===== config.mk =====
export PLATFORM = ihp-sg13g2
export DESIGN_NAME = wb_arbiter_flat
export DESIGN_NICKNAME = d
export VERILOG_FILES = /design/src/rtl/wb_arbiter_if.sv /design/src/rtl/wb_arbiter.sv /design/src/flat_wrapper.sv
export SDC_FILE = /design/constraint.sdc
export NUM_CORES = 1
export LEC_CHECK = 0
export BUFFER_PORTS_ARGS = -buffer_cell sg13g2_buf_2
export CORE_UTILIZATION = 42
export DETAILED_ROUTE_END_ITERATION = 7
export SLEW_MARGIN = 10
export SYNTH_ARGS = -nofsm -noshare
export SYNTH_HDL_FRONTEND = slang
export SYNTH_SLANG_ARGS = --single-unit

===== constraint.sdc =====
create_clock -name clk -period 1.24 [get_ports clk]
set_input_delay 0.31 -clock clk [delete_from_list [all_inputs] [get_ports clk]]
set_output_delay 0.31 -clock clk [all_outputs]
set_load 0.05 [all_outputs]

===== src/rtl/wb_arbiter_if.sv =====
// Writeback bus bundle: ALU/load/FPU result sources in, register-file write port out.
// master = result producers and register-file side, slave = the wb_arbiter.
interface wb_arbiter_if #(
   parameter int DATA_W = 32
);
   logic              alu_valid;
   logic              alu_fmode;
   logic [4:0]        alu_reg;
   logic [DATA_W-1:0] alu_data;

   logic              mem_valid;
   logic              mem_ready;
   logic              mem_fmode;
   logic [4:0]        mem_reg;
   logic [DATA_W-1:0] mem_data;

   logic              fpu_valid;
   logic              fpu_ready;
   logic              fpu_fmode;
   logic [4:0]        fpu_reg;
   logic [DATA_W-1:0] fpu_data;

   logic              wenable;
   logic              wfmode;
   logic [4:0]        wreg;
   logic [DATA_W-1:0] wdata;

   modport master (
      output alu_valid, alu_fmode, alu_reg, alu_data,
      output mem_valid, mem_fmode, mem_reg, mem_data,
      input  mem_ready,
      output fpu_valid, fpu_fmode, fpu_reg, fpu_data,
      input  fpu_ready,
      input  wenable, wfmode, wreg, wdata
   );

   modport slave (
      input  alu_valid, alu_fmode, alu_reg, alu_data,
      input  mem_valid, mem_fmode, mem_reg, mem_data,
      output mem_ready,
      input  fpu_valid, fpu_fmode, fpu_reg, fpu_data,
      output fpu_ready,
      output wenable, wfmode, wreg, wdata
   );
endinterface


===== src/rtl/wb_arbiter.sv =====
// Writeback arbiter: ALU results bypass, load/FPU results queue in per-source FIFOs.
// Define WB_RR_EN for round-robin MEM/FPU arbitration; default is fixed priority MEM > FPU.
module wb_arbiter #(
   parameter int DEPTH  = 4,
   parameter int DATA_W = 32
) (
   input  logic        clk,
   input  logic        rst,
   wb_arbiter_if.slave bus
);
   localparam int PTR_W = $clog2(DEPTH);
   localparam int CNT_W = PTR_W + 1;
   localparam int NSRC  = 2;

   typedef struct packed {
      logic              fmode;
      logic [4:0]        rg;
      logic [DATA_W-1:0] data;
   } entry_t;

   // Source index 0 = MEM (load unit), 1 = FPU.
   logic [NSRC-1:0]  in_valid;
   entry_t           in_ent   [NSRC];
   logic [NSRC-1:0]  ready;
   logic [NSRC-1:0]  push;
   logic [NSRC-1:0]  pop;
   logic [NSRC-1:0]  nonempty;
   logic             any_ne;
   logic             win;

   logic [CNT_W-1:0] cnt_q [NSRC];
   logic [CNT_W-1:0] cnt_d [NSRC];
   logic [PTR_W-1:0] wp_q  [NSRC];
   logic [PTR_W-1:0] wp_d  [NSRC];
   logic [PTR_W-1:0] rp_q  [NSRC];
   logic [PTR_W-1:0] rp_d  [NSRC];
   entry_t           buf_q [NSRC][DEPTH];
   entry_t           buf_d [NSRC][DEPTH];

   logic             wen_q, wen_d;
   entry_t           wout_q, wout_d;

`ifdef WB_RR_EN
   logic             rr_q, rr_d;
`endif

   always_comb begin
      in_valid  = {bus.fpu_valid, bus.mem_valid};
      in_ent[0] = {bus.mem_fmode, bus.mem_reg, bus.mem_data};
      in_ent[1] = {bus.fpu_fmode, bus.fpu_reg, bus.fpu_data};
   end

   // Arbitration looks only at registered counts, so an entry pushed this cycle cannot pop yet.
   always_comb begin
      for (int s = 0; s < NSRC; s++) begin
         nonempty[s] = (cnt_q[s] != '0);
         ready[s]    = !rst && (cnt_q[s] < CNT_W'(DEPTH));
      end
      push   = in_valid & ready;
      any_ne = |nonempty;
`ifdef WB_RR_EN
      win    = (&nonempty) ? rr_q : nonempty[1];
`else
      win    = !nonempty[0];
`endif
      pop    = '0;
      if (!bus.alu_valid && any_ne) pop[win] = 1'b1;
   end

   always_comb begin
      buf_d = buf_q;
      for (int s = 0; s < NSRC; s++) begin
         cnt_d[s] = cnt_q[s] + CNT_W'(push[s]) - CNT_W'(pop[s]);
         wp_d[s]  = push[s] ? wp_q[s] + PTR_W'(1) : wp_q[s];
         rp_d[s]  = pop[s]  ? rp_q[s] + PTR_W'(1) : rp_q[s];
         if (push[s]) buf_d[s][wp_q[s]] = in_ent[s];
      end
   end

   // Idle cycles hold the last address/data; only the enable drops.
   always_comb begin
      wen_d  = 1'b0;
      wout_d = wout_q;
      if (bus.alu_valid) begin
         wen_d  = 1'b1;
         wout_d = {bus.alu_fmode, bus.alu_reg, bus.alu_data};
      end else if (any_ne) begin
         wen_d  = 1'b1;
         wout_d = buf_q[win][rp_q[win]];
      end
   end

`ifdef WB_RR_EN
   always_comb begin
      rr_d = rr_q;
      if (!bus.alu_valid && any_ne) rr_d = ~win;
   end
`endif

   always_ff @(posedge clk) begin
      if (rst) begin
         for (int s = 0; s < NSRC; s++) begin
            cnt_q[s] <= '0;
            wp_q[s]  <= '0;
            rp_q[s]  <= '0;
         end
         wen_q  <= 1'b0;
         wout_q <= '0;
`ifdef WB_RR_EN
         rr_q   <= 1'b0;
`endif
      end else begin
         for (int s = 0; s < NSRC; s++) begin
            cnt_q[s] <= cnt_d[s];
            wp_q[s]  <= wp_d[s];
            rp_q[s]  <= rp_d[s];
         end
         wen_q  <= wen_d;
         wout_q <= wout_d;
`ifdef WB_RR_EN
         rr_q   <= rr_d;
`endif
      end
   end

   // Storage needs no reset: occupancy is tracked by the counters alone.
   always_ff @(posedge clk) begin
      buf_q <= buf_d;
   end

   assign bus.mem_ready = ready[0];
   assign bus.fpu_ready = ready[1];
   assign bus.wenable   = wen_q;
   assign bus.wfmode    = wout_q.fmode;
   assign bus.wreg      = wout_q.rg;
   assign bus.wdata     = wout_q.data;
endmodule


===== src/flat_wrapper.sv =====
// flat-port wrapper written by rule: the top's interface ports become plain ports
module wb_arbiter_flat 
#(
   parameter int DEPTH  = 4,
   parameter int DATA_W = 32
)
  (clk, rst, bus_alu_valid, bus_alu_fmode, bus_alu_reg, bus_alu_data, bus_mem_valid, bus_mem_fmode, bus_mem_reg, bus_mem_data, bus_mem_ready, bus_fpu_valid, bus_fpu_fmode, bus_fpu_reg, bus_fpu_data, bus_fpu_ready, bus_wenable, bus_wfmode, bus_wreg, bus_wdata);
  wb_arbiter_if #(.DATA_W(DATA_W)) bus_i ();
  input  logic clk;
  input  logic rst;
  input wire logic [$bits(bus_i.alu_valid)-1:0] bus_alu_valid;
  input wire logic [$bits(bus_i.alu_fmode)-1:0] bus_alu_fmode;
  input wire logic [$bits(bus_i.alu_reg)-1:0] bus_alu_reg;
  input wire logic [$bits(bus_i.alu_data)-1:0] bus_alu_data;
  input wire logic [$bits(bus_i.mem_valid)-1:0] bus_mem_valid;
  input wire logic [$bits(bus_i.mem_fmode)-1:0] bus_mem_fmode;
  input wire logic [$bits(bus_i.mem_reg)-1:0] bus_mem_reg;
  input wire logic [$bits(bus_i.mem_data)-1:0] bus_mem_data;
  output wire logic [$bits(bus_i.mem_ready)-1:0] bus_mem_ready;
  input wire logic [$bits(bus_i.fpu_valid)-1:0] bus_fpu_valid;
  input wire logic [$bits(bus_i.fpu_fmode)-1:0] bus_fpu_fmode;
  input wire logic [$bits(bus_i.fpu_reg)-1:0] bus_fpu_reg;
  input wire logic [$bits(bus_i.fpu_data)-1:0] bus_fpu_data;
  output wire logic [$bits(bus_i.fpu_ready)-1:0] bus_fpu_ready;
  output wire logic [$bits(bus_i.wenable)-1:0] bus_wenable;
  output wire logic [$bits(bus_i.wfmode)-1:0] bus_wfmode;
  output wire logic [$bits(bus_i.wreg)-1:0] bus_wreg;
  output wire logic [$bits(bus_i.wdata)-1:0] bus_wdata;
  assign bus_i.alu_valid = bus_alu_valid;
  assign bus_i.alu_fmode = bus_alu_fmode;
  assign bus_i.alu_reg = bus_alu_reg;
  assign bus_i.alu_data = bus_alu_data;
  assign bus_i.mem_valid = bus_mem_valid;
  assign bus_i.mem_fmode = bus_mem_fmode;
  assign bus_i.mem_reg = bus_mem_reg;
  assign bus_i.mem_data = bus_mem_data;
  assign bus_mem_ready = bus_i.mem_ready;
  assign bus_i.fpu_valid = bus_fpu_valid;
  assign bus_i.fpu_fmode = bus_fpu_fmode;
  assign bus_i.fpu_reg = bus_fpu_reg;
  assign bus_i.fpu_data = bus_fpu_data;
  assign bus_fpu_ready = bus_i.fpu_ready;
  assign bus_wenable = bus_i.wenable;
  assign bus_wfmode = bus_i.wfmode;
  assign bus_wreg = bus_i.wreg;
  assign bus_wdata = bus_i.wdata;
  wb_arbiter #(.DEPTH(DEPTH), .DATA_W(DATA_W)) u_core (.clk(clk), .rst(rst), .bus(bus_i));
endmodule

# Word level (Yosys, flattened, before mapping)
# Memories as Yosys holds them, arrays and structs flattened.
# Index checks and enable logic that the tools add are counted.
# W data, S select, Z words.
# totals
out_inout_bits,41
memories,3
reg_bits,343
ram_bits,14
word_cells,105
in_bits,119
# classes
muxes,32
n_addsub,8
n_reduce_logical,13
order_cmp,10
bitwise_logic,11
# memory_table
memory,words,word_bits,rd,rd_ports_with_merged_regs,wr,line,rtl
u_core.cnt_q,2,3,2,0,2,wb_arbiter.sv:31,logic [CNT_W-1:0] cnt_q [NSRC];
u_core.rp_q,2,2,3,0,2,wb_arbiter.sv:35,logic [PTR_W-1:0] rp_q [NSRC];
u_core.wp_q,2,2,2,0,2,wb_arbiter.sv:33,logic [PTR_W-1:0] wp_q [NSRC];
# ops
op,count
$mux W152,3
$bwmux W152,2
$mux W38,6
$demux W38 S2,2
$bmux W38 S2,1
$mux W2,9
$ge A3 B3 Y1 const B,3
$not A2 Y3,3
$add A2 B1 Y2 const B,4
$add A3 B1 Y3,2
$logic_and A1 B1 Y1,6
$lt A3 B1 Y1 const B,2
$lt A3 B3 Y1 const B,2
$mux W1,6
$mux W3,2
$or A1 B1 Y1,6
$reduce_bool A3 Y1,2
$sub A3 B1 Y3,2
$logic_not A1 Y1,3
$and A2 B2 Y2,1
$ge A2 B2 Y1 const B,1
$lt A1 B2 Y1 const B,1
$not A1 Y2,1
$reduce_bool A2 Y1,1
3 further kinds,3

# Longest topological paths before layout
# Gate-level depths: netlist of the first run.
# depth
depth_word,11
mapped_depth,8
ltp_nobuf,4

# Worst setup path after synthesis of the first run
# Ideal clock, no wire load.
# synth_timing
path_type,input -> output
from,in rst
to,out bus_fpu_ready
path_buffers,4
setup_slack_ns,-0.215
stages,5
arrival_ns,1.145
required_time_ns,0.930
cell_sequence,buf_4 buf_2 buf_1 buf_1 nor2_1
# synth_between
elab_chain_cells,2
# synth_lines
item,line,rtl
"start, declared",flat_wrapper.sv:10,input logic rst;
$logic_not A1 Y1,wb_arbiter.sv:57,ready[s] = !rst && (cnt_q[s] < CNT_W'(DEPTH));
$logic_and A1 B1 Y1,wb_arbiter.sv:57,
"end, declared",flat_wrapper.sv:24,output wire logic [$bits(bus_i.fpu_ready)-1:0] bus_fpu_ready;
# Every way passes these cells.

==> results of run 1 <==
routing by layer:
metal / part of all wire / vias to the layer above / global-route usage
Metal5: 0.00077 / - / 0
Metal4: 0.017 / 2 / 0.00117
Metal1: - / 5524 / -
Metal3: 0.46 / 135 / 0.136
Metal2: 0.53 / 4577 / 0.192
worst min-delay path: stages:
cell	delay (ps)
buf_2	80
nand2_1	40
o21ai_1	40
Yosys cell counts:
cell,instances
a21o_1,2
a21oi_1,83
a21oi_2,1
a221oi_1,1
a22oi_1,6
and2_1,4
and3_1,1
buf_1,27
buf_16,1
buf_2,35
buf_4,16
buf_8,14
dfrbpq_1,357
inv_1,50
mux2_1,307
mux4_1,75
nand2_1,32
nand2_2,1
nand2b_1,21
nand3_1,4
nand4_1,1
nor2_1,13
nor2b_2,2
nor3_1,3
nor3_2,5
nor4_1,1
nor4_2,4
o21ai_1,88
or2_1,1
or3_1,2
or4_1,1
tiehi,1
xnor2_1,7
xor2_1,1
timing repair:
action	in CTS	in global routing
endpoints found under the setup margin	1	19
pin swaps	0	1
setup buffers	0	2
resized for setup	1	11
logic make-up after synthesis:
family                    after synthesis  synth area share
AOI/OAI and AO/OA                     181            0.0557
xor gates and xnor gates                8           0.00387
muxes                                 382             0.281
DFF                                   357             0.583
and+or+nand+nor                        96            0.0302
buffers and inverters                 143            0.0464
other                                   1          0.000242
cell type report:
class                           instances  area share
Clock buffer                           58      0.0638
Inverter                               50     0.00720
Multi-Input combinational cell        667       0.294
Sequential cell                       357       0.463
Tie cell                              357      0.0685
Timing Repair Buffer                  321       0.104
power breakdown:
group          internal, mW  switching, mW
clock network          6.18           3.34
logic                  2.67           1.85
registers              19.6           1.04
total                  28.4           6.23
worst paths after layout:
check | to | cells past startpoint
hold reg to reg | u_core.bus.wdata[20]$_SDFFE_PP0P_ | 2
setup reg to reg | u_core.bus.wdata[14]$_SDFFE_PP0P_ | 7
hold / removal | u_core.buf_q[41]$_DFFE_PP_ | 3
setup / recovery | u_core.bus.wdata[14]$_SDFFE_PP0P_ | 7
state kept, by name, indices dropped and copies added (netlist names):
register and cells:
u_core.cnt_q 6, u_core.bus.wenable 1, u_core.wp_q 4, u_core.rp_q 4, u_core.bus.wdata 32, u_core.buf_q 304
u_core.bus.wfmode 1, u_core.bus.wreg 5
placed cells by master (no fill, tap or decap), types with 7 or more instances in the layout:
cell and n:
dfrbpq_1 356, nor2_1 11, nand2b_1 21, buf_8 69
inv_1 50, a21oi_1 83, mux4_1 75, buf_4 17
xnor2_1 7, mux2_1 307, buf_16 52, buf_1 48
nand2_1 32, buf_2 193, tiehi 357, o21ai_1 88
through the flow:
step	setup WS (ps)	hold WS, ps	instance area, sq um	TNS [ps]	total power [mW]
floorplan	17.6	278	32600	0	23.6
global placement	-93.5	274	35300	-8790	25.1
detailed placement	-96.2	279	35300	-10150	25.2
CTS	0.469	133	37700	0	34.8
global route	1.51	121	37800	0	35.8
finish	75.2	173	37800	0	34.6
==> metrics.md, run 1 <==
| Metric | Value |
|---|---|
| Max-fanout violation count | `0` |
| Detailed-route DRC error count | `0` |
| Min-delay src | `bus_fpu_data[3]` |
| Drt total wl | `roughly 57000 microns` |
| Status | `finished clean` |
| Register area | `around 17000 sq um` |
| Fin Clk Skew | `between 10 and 15 ps` |
| Dpl cells | `approximately 1.8k` |
| Yosys cell types | `34` |
| DR vias/cell | `5.66` |
| Worst Setup Path Type | `flop to flop` |
| WP data required | `approximately 1400 ps` |
| First-pass GRT wire length | `around 84000 microns` |
| CTS hold repair buffers | `0` |
| Crit path top cell by count | `o21ai_1` |
| DIE HEIGHT | `approximately 300 microns` |
| Slew Viols, Final | `0` |
| Later-pin clock latency in the skew report | `330 ps` |
| Die area | `91400 sq um` |
| Finish-stage setup viols | `0` |
| Sequential share of the synthesized area | `0.583` |
| Area grow syn2layout | `26.0%` |
| Share of the synthesized area in the top cell type | `0.583` |
| Post-Synthesis Cell Area | `between 30000 and 40000 sq um` |
| Tapcells | `0` |
| CORE AREA | `70600 sq um` |
| Clock Path Buffers | `3` |
| Slowest stage delay, CP | `230 ps` |
| Post-Layout Cell Count | `between 1.5k and 2k` |
| Startpoint types | `flop` |
| Worst EP arrival | `~1400 ps` |
| Vias in the first global route | `11.4k` |
| Total congestion overflow | `0` |
| Std-Cell Rows | `70` |
| PortBufs | `around 160` |
| Reg2Reg Setup Slack | `80 ps` |
| Share of layout cells above drive strength 1 | `0.192` |
| Worst Max-Slew Pin Slew | `between 200 and 250 ps` |
| Root buf cell | `buf_8` |
| # fillers | `around 3.7k` |
| CTS tree | `built` |
| Crit path capture type | `flop` |
| CTS Buf Count | `54` |
| Final Hold Viols | `0` |
| Chip width | `around 300 microns` |
| GRT Total Usage | `0.0809` |
| Fmax | `858 MHz` |
| Crit path buffers/inverters | `3` |
| Hold WC Path Type | `primary input to flop` |
| Drt pass-1 iters | `4` |
| Post-layout nets | `a little under 2k` |
| Relative slew slack | `0.909` |
| Setup crit start | `u_core.cnt_q[0][2]$_SDFF_PP0_` |
| CP delay by family, top | `buffers and inverters` |
| Top post-synthesis cells by area | `dfrbpq_1 (58%), mux2_1 (19%), mux4_1 (9.5%)` |
| Cells after Synth | `~1.2k` |
| Via count | `about 10k` |
| Slowest cell on the critical path | `or3_1` |
| Number of inserted diodes | `0` |
| Io pins | `160` |
| Final GP Congestion | `approximately 0.49` |
| WL/cell | `roughly 31 microns` |
| Clock sinks | `approximately 360` |
| Final period utilization | `0.939` |
| Reg2reg start | `u_core.cnt_q[0][2]$_SDFF_PP0_` |
| MaxCap Viol Count | `0` |
| Final core occ | `0.535` |
| Peak supply drop | `~14000 uV` |
| Area of the multi-input gates | `between 10000 and 15000 sq um` |
| DRT antenna net count | `0` |
| Metal4 WL | `approximately 980 microns` |
| Drt initial violations | `573` |
| Avg Cell Area, Syn | `approximately 26 sq um` |
| Initial antenna violation count | `0` |
| Yosys reg bits | `roughly 360` |
| Initial core utilization | `0.425` |
| Worst-path clk slew | `~30 ps` |
| Post-synth top area cell | `dfrbpq_1` |
| CP Max Fanout | `6` |
| Wl on Metal2 | `around 30000 microns` |
| Static leakage | `approximately 2300 nW` |
| H-Tree Depth | `3` |
| Largest net degree at the start of global routing | `9` |
| Post-layout min period | `~1200 ps` |
| Power Dens Cells | `about 900 nW/um^2` |
| Final HPWL DP | `about 45000 microns` |
| DR WL Metal3 | `26000 microns` |
| Yosys warnings | `1` |
| RSZ-0062 raised after global routing | `no` |
| CP cell instances | `buf_2, or3_1, o21ai_1, buf_8, buf_1, a21oi_1, o21ai_1` |
Power figures use the tool's default switching activity.
==> run 2, diff against run 1 <==
Settings changed: ABC_AREA set to 1, CAP_MARGIN set to 15.
==> metrics.md, run 2 <==
| Metric | Value |
|---|---|
| Status | `finished, violations left` |
| Failing checks | `setup timing` |
| CORE AREA | `72400 sq um (+2.5%)` |
| GRT Total Usage | `0.0955 (+0.0146)` |
| Slowest stage delay, CP | `210 ps (-20 ps)` |
| Worst Setup Path Type | `flop to flop` |
| WL/cell | `26.4 microns (-16%)` |
| Yosys reg bits | `357 (unchanged)` |
| Largest reg by FF count | `u_core.buf_q` |
| Setup slack after layout | `-135 ps (-211 ps)` |
| Clock Path Buffers | `3 (unchanged)` |
| Final period utilization | `1.11 (+0.170)` |
| Finish-stage setup viols | `128 (+128)` |
| Later-pin clock latency in the skew report | `340 ps (about the same)` |
| Post-synth top area cell | `dfrbpq_1` |
| Yosys cell types | `24 (-29%)` |
| WP data required | `1430 ps (about the same)` |
| Clock sinks | `357 (unchanged)` |
| Crit path capture type | `flop` |
| Crit path top cell by count | `buf_8` |
| Area grow syn2layout | `35.0%` |
| Final Hold Viols | `0 (unchanged)` |
| First-pass GRT wire length | `105000 microns (+24%)` |
| Max reg flops | `304 (unchanged)` |
| Via count | `14.8k (+45%)` |
| Avg Cell Area, Syn | `16.2 sq um (-37%)` |
| Yosys warnings | `1 (unchanged)` |
| Post-Layout Cell Count | `2668 (+47%)` |
| Drt total wl | `70400 microns (+23%)` |
| Most frequent cell after synthesis | `o21ai_1` |
| Relative slew slack | `0.902 (-0.00718)` |
| Setup TNS | `-6020 ps (-6020 ps)` |
| Share of the synthesized area in the top cell type | `0.570 (-0.0127)` |
| Hold WC Path Type | `primary input to flop` |
| Number of inserted diodes | `0 (unchanged)` |
| Fin Clk Skew | `11.7 ps (-2.18 ps)` |
| Commonest cells after routing, fill and taps aside | `o21ai_1 (419), nand2_1 (363), tiehi (357)` |
| Largest net degree at the start of global routing | `9 (unchanged)` |
| Post-Synthesis Cell Area | `30700 sq um (+2.2%)` |
| Sequential share of the synthesized area | `0.570 (-0.0127)` |
| Slowest cell on the critical path | `nand3_1` |
| Post-layout min period | `1380 ps (+211 ps)` |
| DR vias/cell | `5.55 (-1.9%)` |
| Share of layout cells above drive strength 1 | `0.194 (+0.00244)` |
| Vias in the first global route | `15.2k (+33%)` |
| Io pins | `160 (unchanged)` |
| Hold_ws | `220 ps (+46.6 ps)` |
| MaxCap Viol Count | `0 (unchanged)` |
| Startpoint types | `flop` |
| CTS tree | `built` |
| Chip width | `305 microns (+0.98%)` |
| DRT antenna net count | `0 (unchanged)` |
| PortBufs | `159 (unchanged)` |
| Std-Cell Rows | `71 (+1.4%)` |
| RSZ-0062 raised after global routing | `yes` |
| Dpl cells | `2568 (+47%)` |
| Drt initial violations | `608 (+6.1%)` |
| DIE HEIGHT | `305 microns (+0.98%)` |
| Worst EP arrival | `1570 ps (+220 ps)` |
| Fmax | `727 MHz (-15%)` |
| CTS hold repair buffers | `0 (unchanged)` |
| Most common cell after layout, fill and taps aside | `o21ai_1` |
| Initial core utilization | `0.424 (-0.00124)` |
| CP cell instances | `buf_2, buf_8, nor2_2, nand2_2, inv_2, buf_1, nand3_1, buf_8, buf_4, o21ai_1` |
| Tapcells | `0 (unchanged)` |
| Worst Max-Slew Pin Slew | `247 ps (+18.0 ps)` |
| Final GP Congestion | `0.512 (+3.4%)` |
| Dpl ws | `-184 ps (-88.2 ps)` |
| Total congestion overflow | `0 (unchanged)` |
| Power Dens Cells | `818 nW/um^2 (-11%)` |
| CP delay by family, top | `buffers and inverters` |
| Die area | `93200 sq um (+2.0%)` |
| Top FF cell, synth | `dfrbpq_1` |
| CTS Buf Count | `54 (unchanged)` |
| Top cells by count, synth | `o21ai_1 (419), nand2_1 (384), dfrbpq_1 (357)` |
| Detailed-route DRC error count | `0 (unchanged)` |
| Crit path buffers/inverters | `6 (+3)` |
| Post-layout nets | `2785 (+45%)` |
| CP Max Fanout | `8 (+2)` |
| H-Tree Depth | `3 (unchanged)` |
| Root buf cell | `buf_8` |
| Drt pass-1 iters | `5 (+1)` |
| Initial antenna violation count | `0 (unchanged)` |
| Cells after Synth | `1893 (+62%)` |
| Final HPWL DP | `54700 microns (+23%)` |
| # fillers | `3897 (+6.0%)` |
| Top post-synthesis cells by area | `dfrbpq_1 (57%), o21ai_1 (12%), nand2_1 (9.1%)` |
| Peak supply drop | `42600 uV (+210%)` |
| Final core occ | `0.572 (+0.0366)` |
| Worst-path clk slew | `30 ps (about the same)` |
| Max-fanout violation count | `0 (unchanged)` |
| Slew Viols, Final | `0 (unchanged)` |
| Static leakage | `2230 nW (-4.6%)` |
## run 2: layout make-up
| class | count | area (sq um) | share of cell area |
|---|---|---|---|
| multi-input combinational | 1261 | 11300 | 0.273 |
| timing repair buffer | 507 | 6880 | 0.166 |
| sequential | 357 | 17500 | 0.422 |
| clock buffer | 58 | 2410 | 0.0583 |
| tie | 357 | 2590 | 0.0626 |
| inverter | 128 | 749 | 0.0181 |
## run 2: final timing paths
check | startpoint | end | slack (ps) | cells past startpoint
worst min register to register | u_core.buf_q[74]$_DFFE_PP_ | u_core.buf_q[74]$_DFFE_PP_ | 290 | 2
worst max register to register | u_core.cnt_q[0][2]$_SDFF_PP0_ | u_core.buf_q[203]$_DFFE_PP_ | -140 | 10
worst max-delay path | u_core.cnt_q[0][2]$_SDFF_PP0_ | u_core.buf_q[203]$_DFFE_PP_ | -140 | 10
worst min-delay path | bus_fpu_reg[0] | u_core.buf_q[146]$_DFFE_PP_ | 220 | 3
## run 2: cell families (layout without fill, tap and decap cells)
| group | Yosys count | count (layout) | synth area share |
|---|---|---|---|
| AOI/OAI and AO/OA | 678 | 678 | 0.211 |
| and+or+nand+nor | 581 | 581 | 0.149 |
| DFF | 357 | 357 | 0.570 |
| buffers and inverters | 274 | 693 | 0.0683 |
| xor gates and xnor gates | 2 | 2 | 0.000946 |
| other | 1 | 357 | 0.000237 |
## run 2: metal layers
layer,track usage,wire length (microns)
Metal5,0,0
Metal4,0.00374,2250
Metal3,0.161,32300
Metal2,0.223,35800
## run 2: worst register-to-register path: stages, from the launching register on
cell	delay, ps
dfrbpq_2	190
buf_2	80
buf_8	70
nor2_2	80
nand2_2	90
inv_2	60
buf_1	80
nand3_1	210
buf_8	170
buf_4	100
o21ai_1	90
## run 2: repair_timing
action	in CTS	in global routing
setup buffers	14	35
gates cloned	0	0
gates resized for setup	33	201
pin swaps	14	54
setup endpoints to repair	48	190
## run 2: through the flow
stage,instance area (sq um),power (mW)
2_1_floorplan,33900,21.9
3_3_place_gp,36800,23.7
3_5_place_dp,36800,23.9
4_1_cts,39400,33.5
5_1_grt,41400,35.0
6_report,41400,33.9
## run 2: where the power goes
group | internal, mW | switching [mW] | total, mW
Clock | 6.18 | 3.38 | 9.56
Sequential | 18.3 | 0.803 | 19.1
Combinational | 2.20 | 3.00 | 5.20
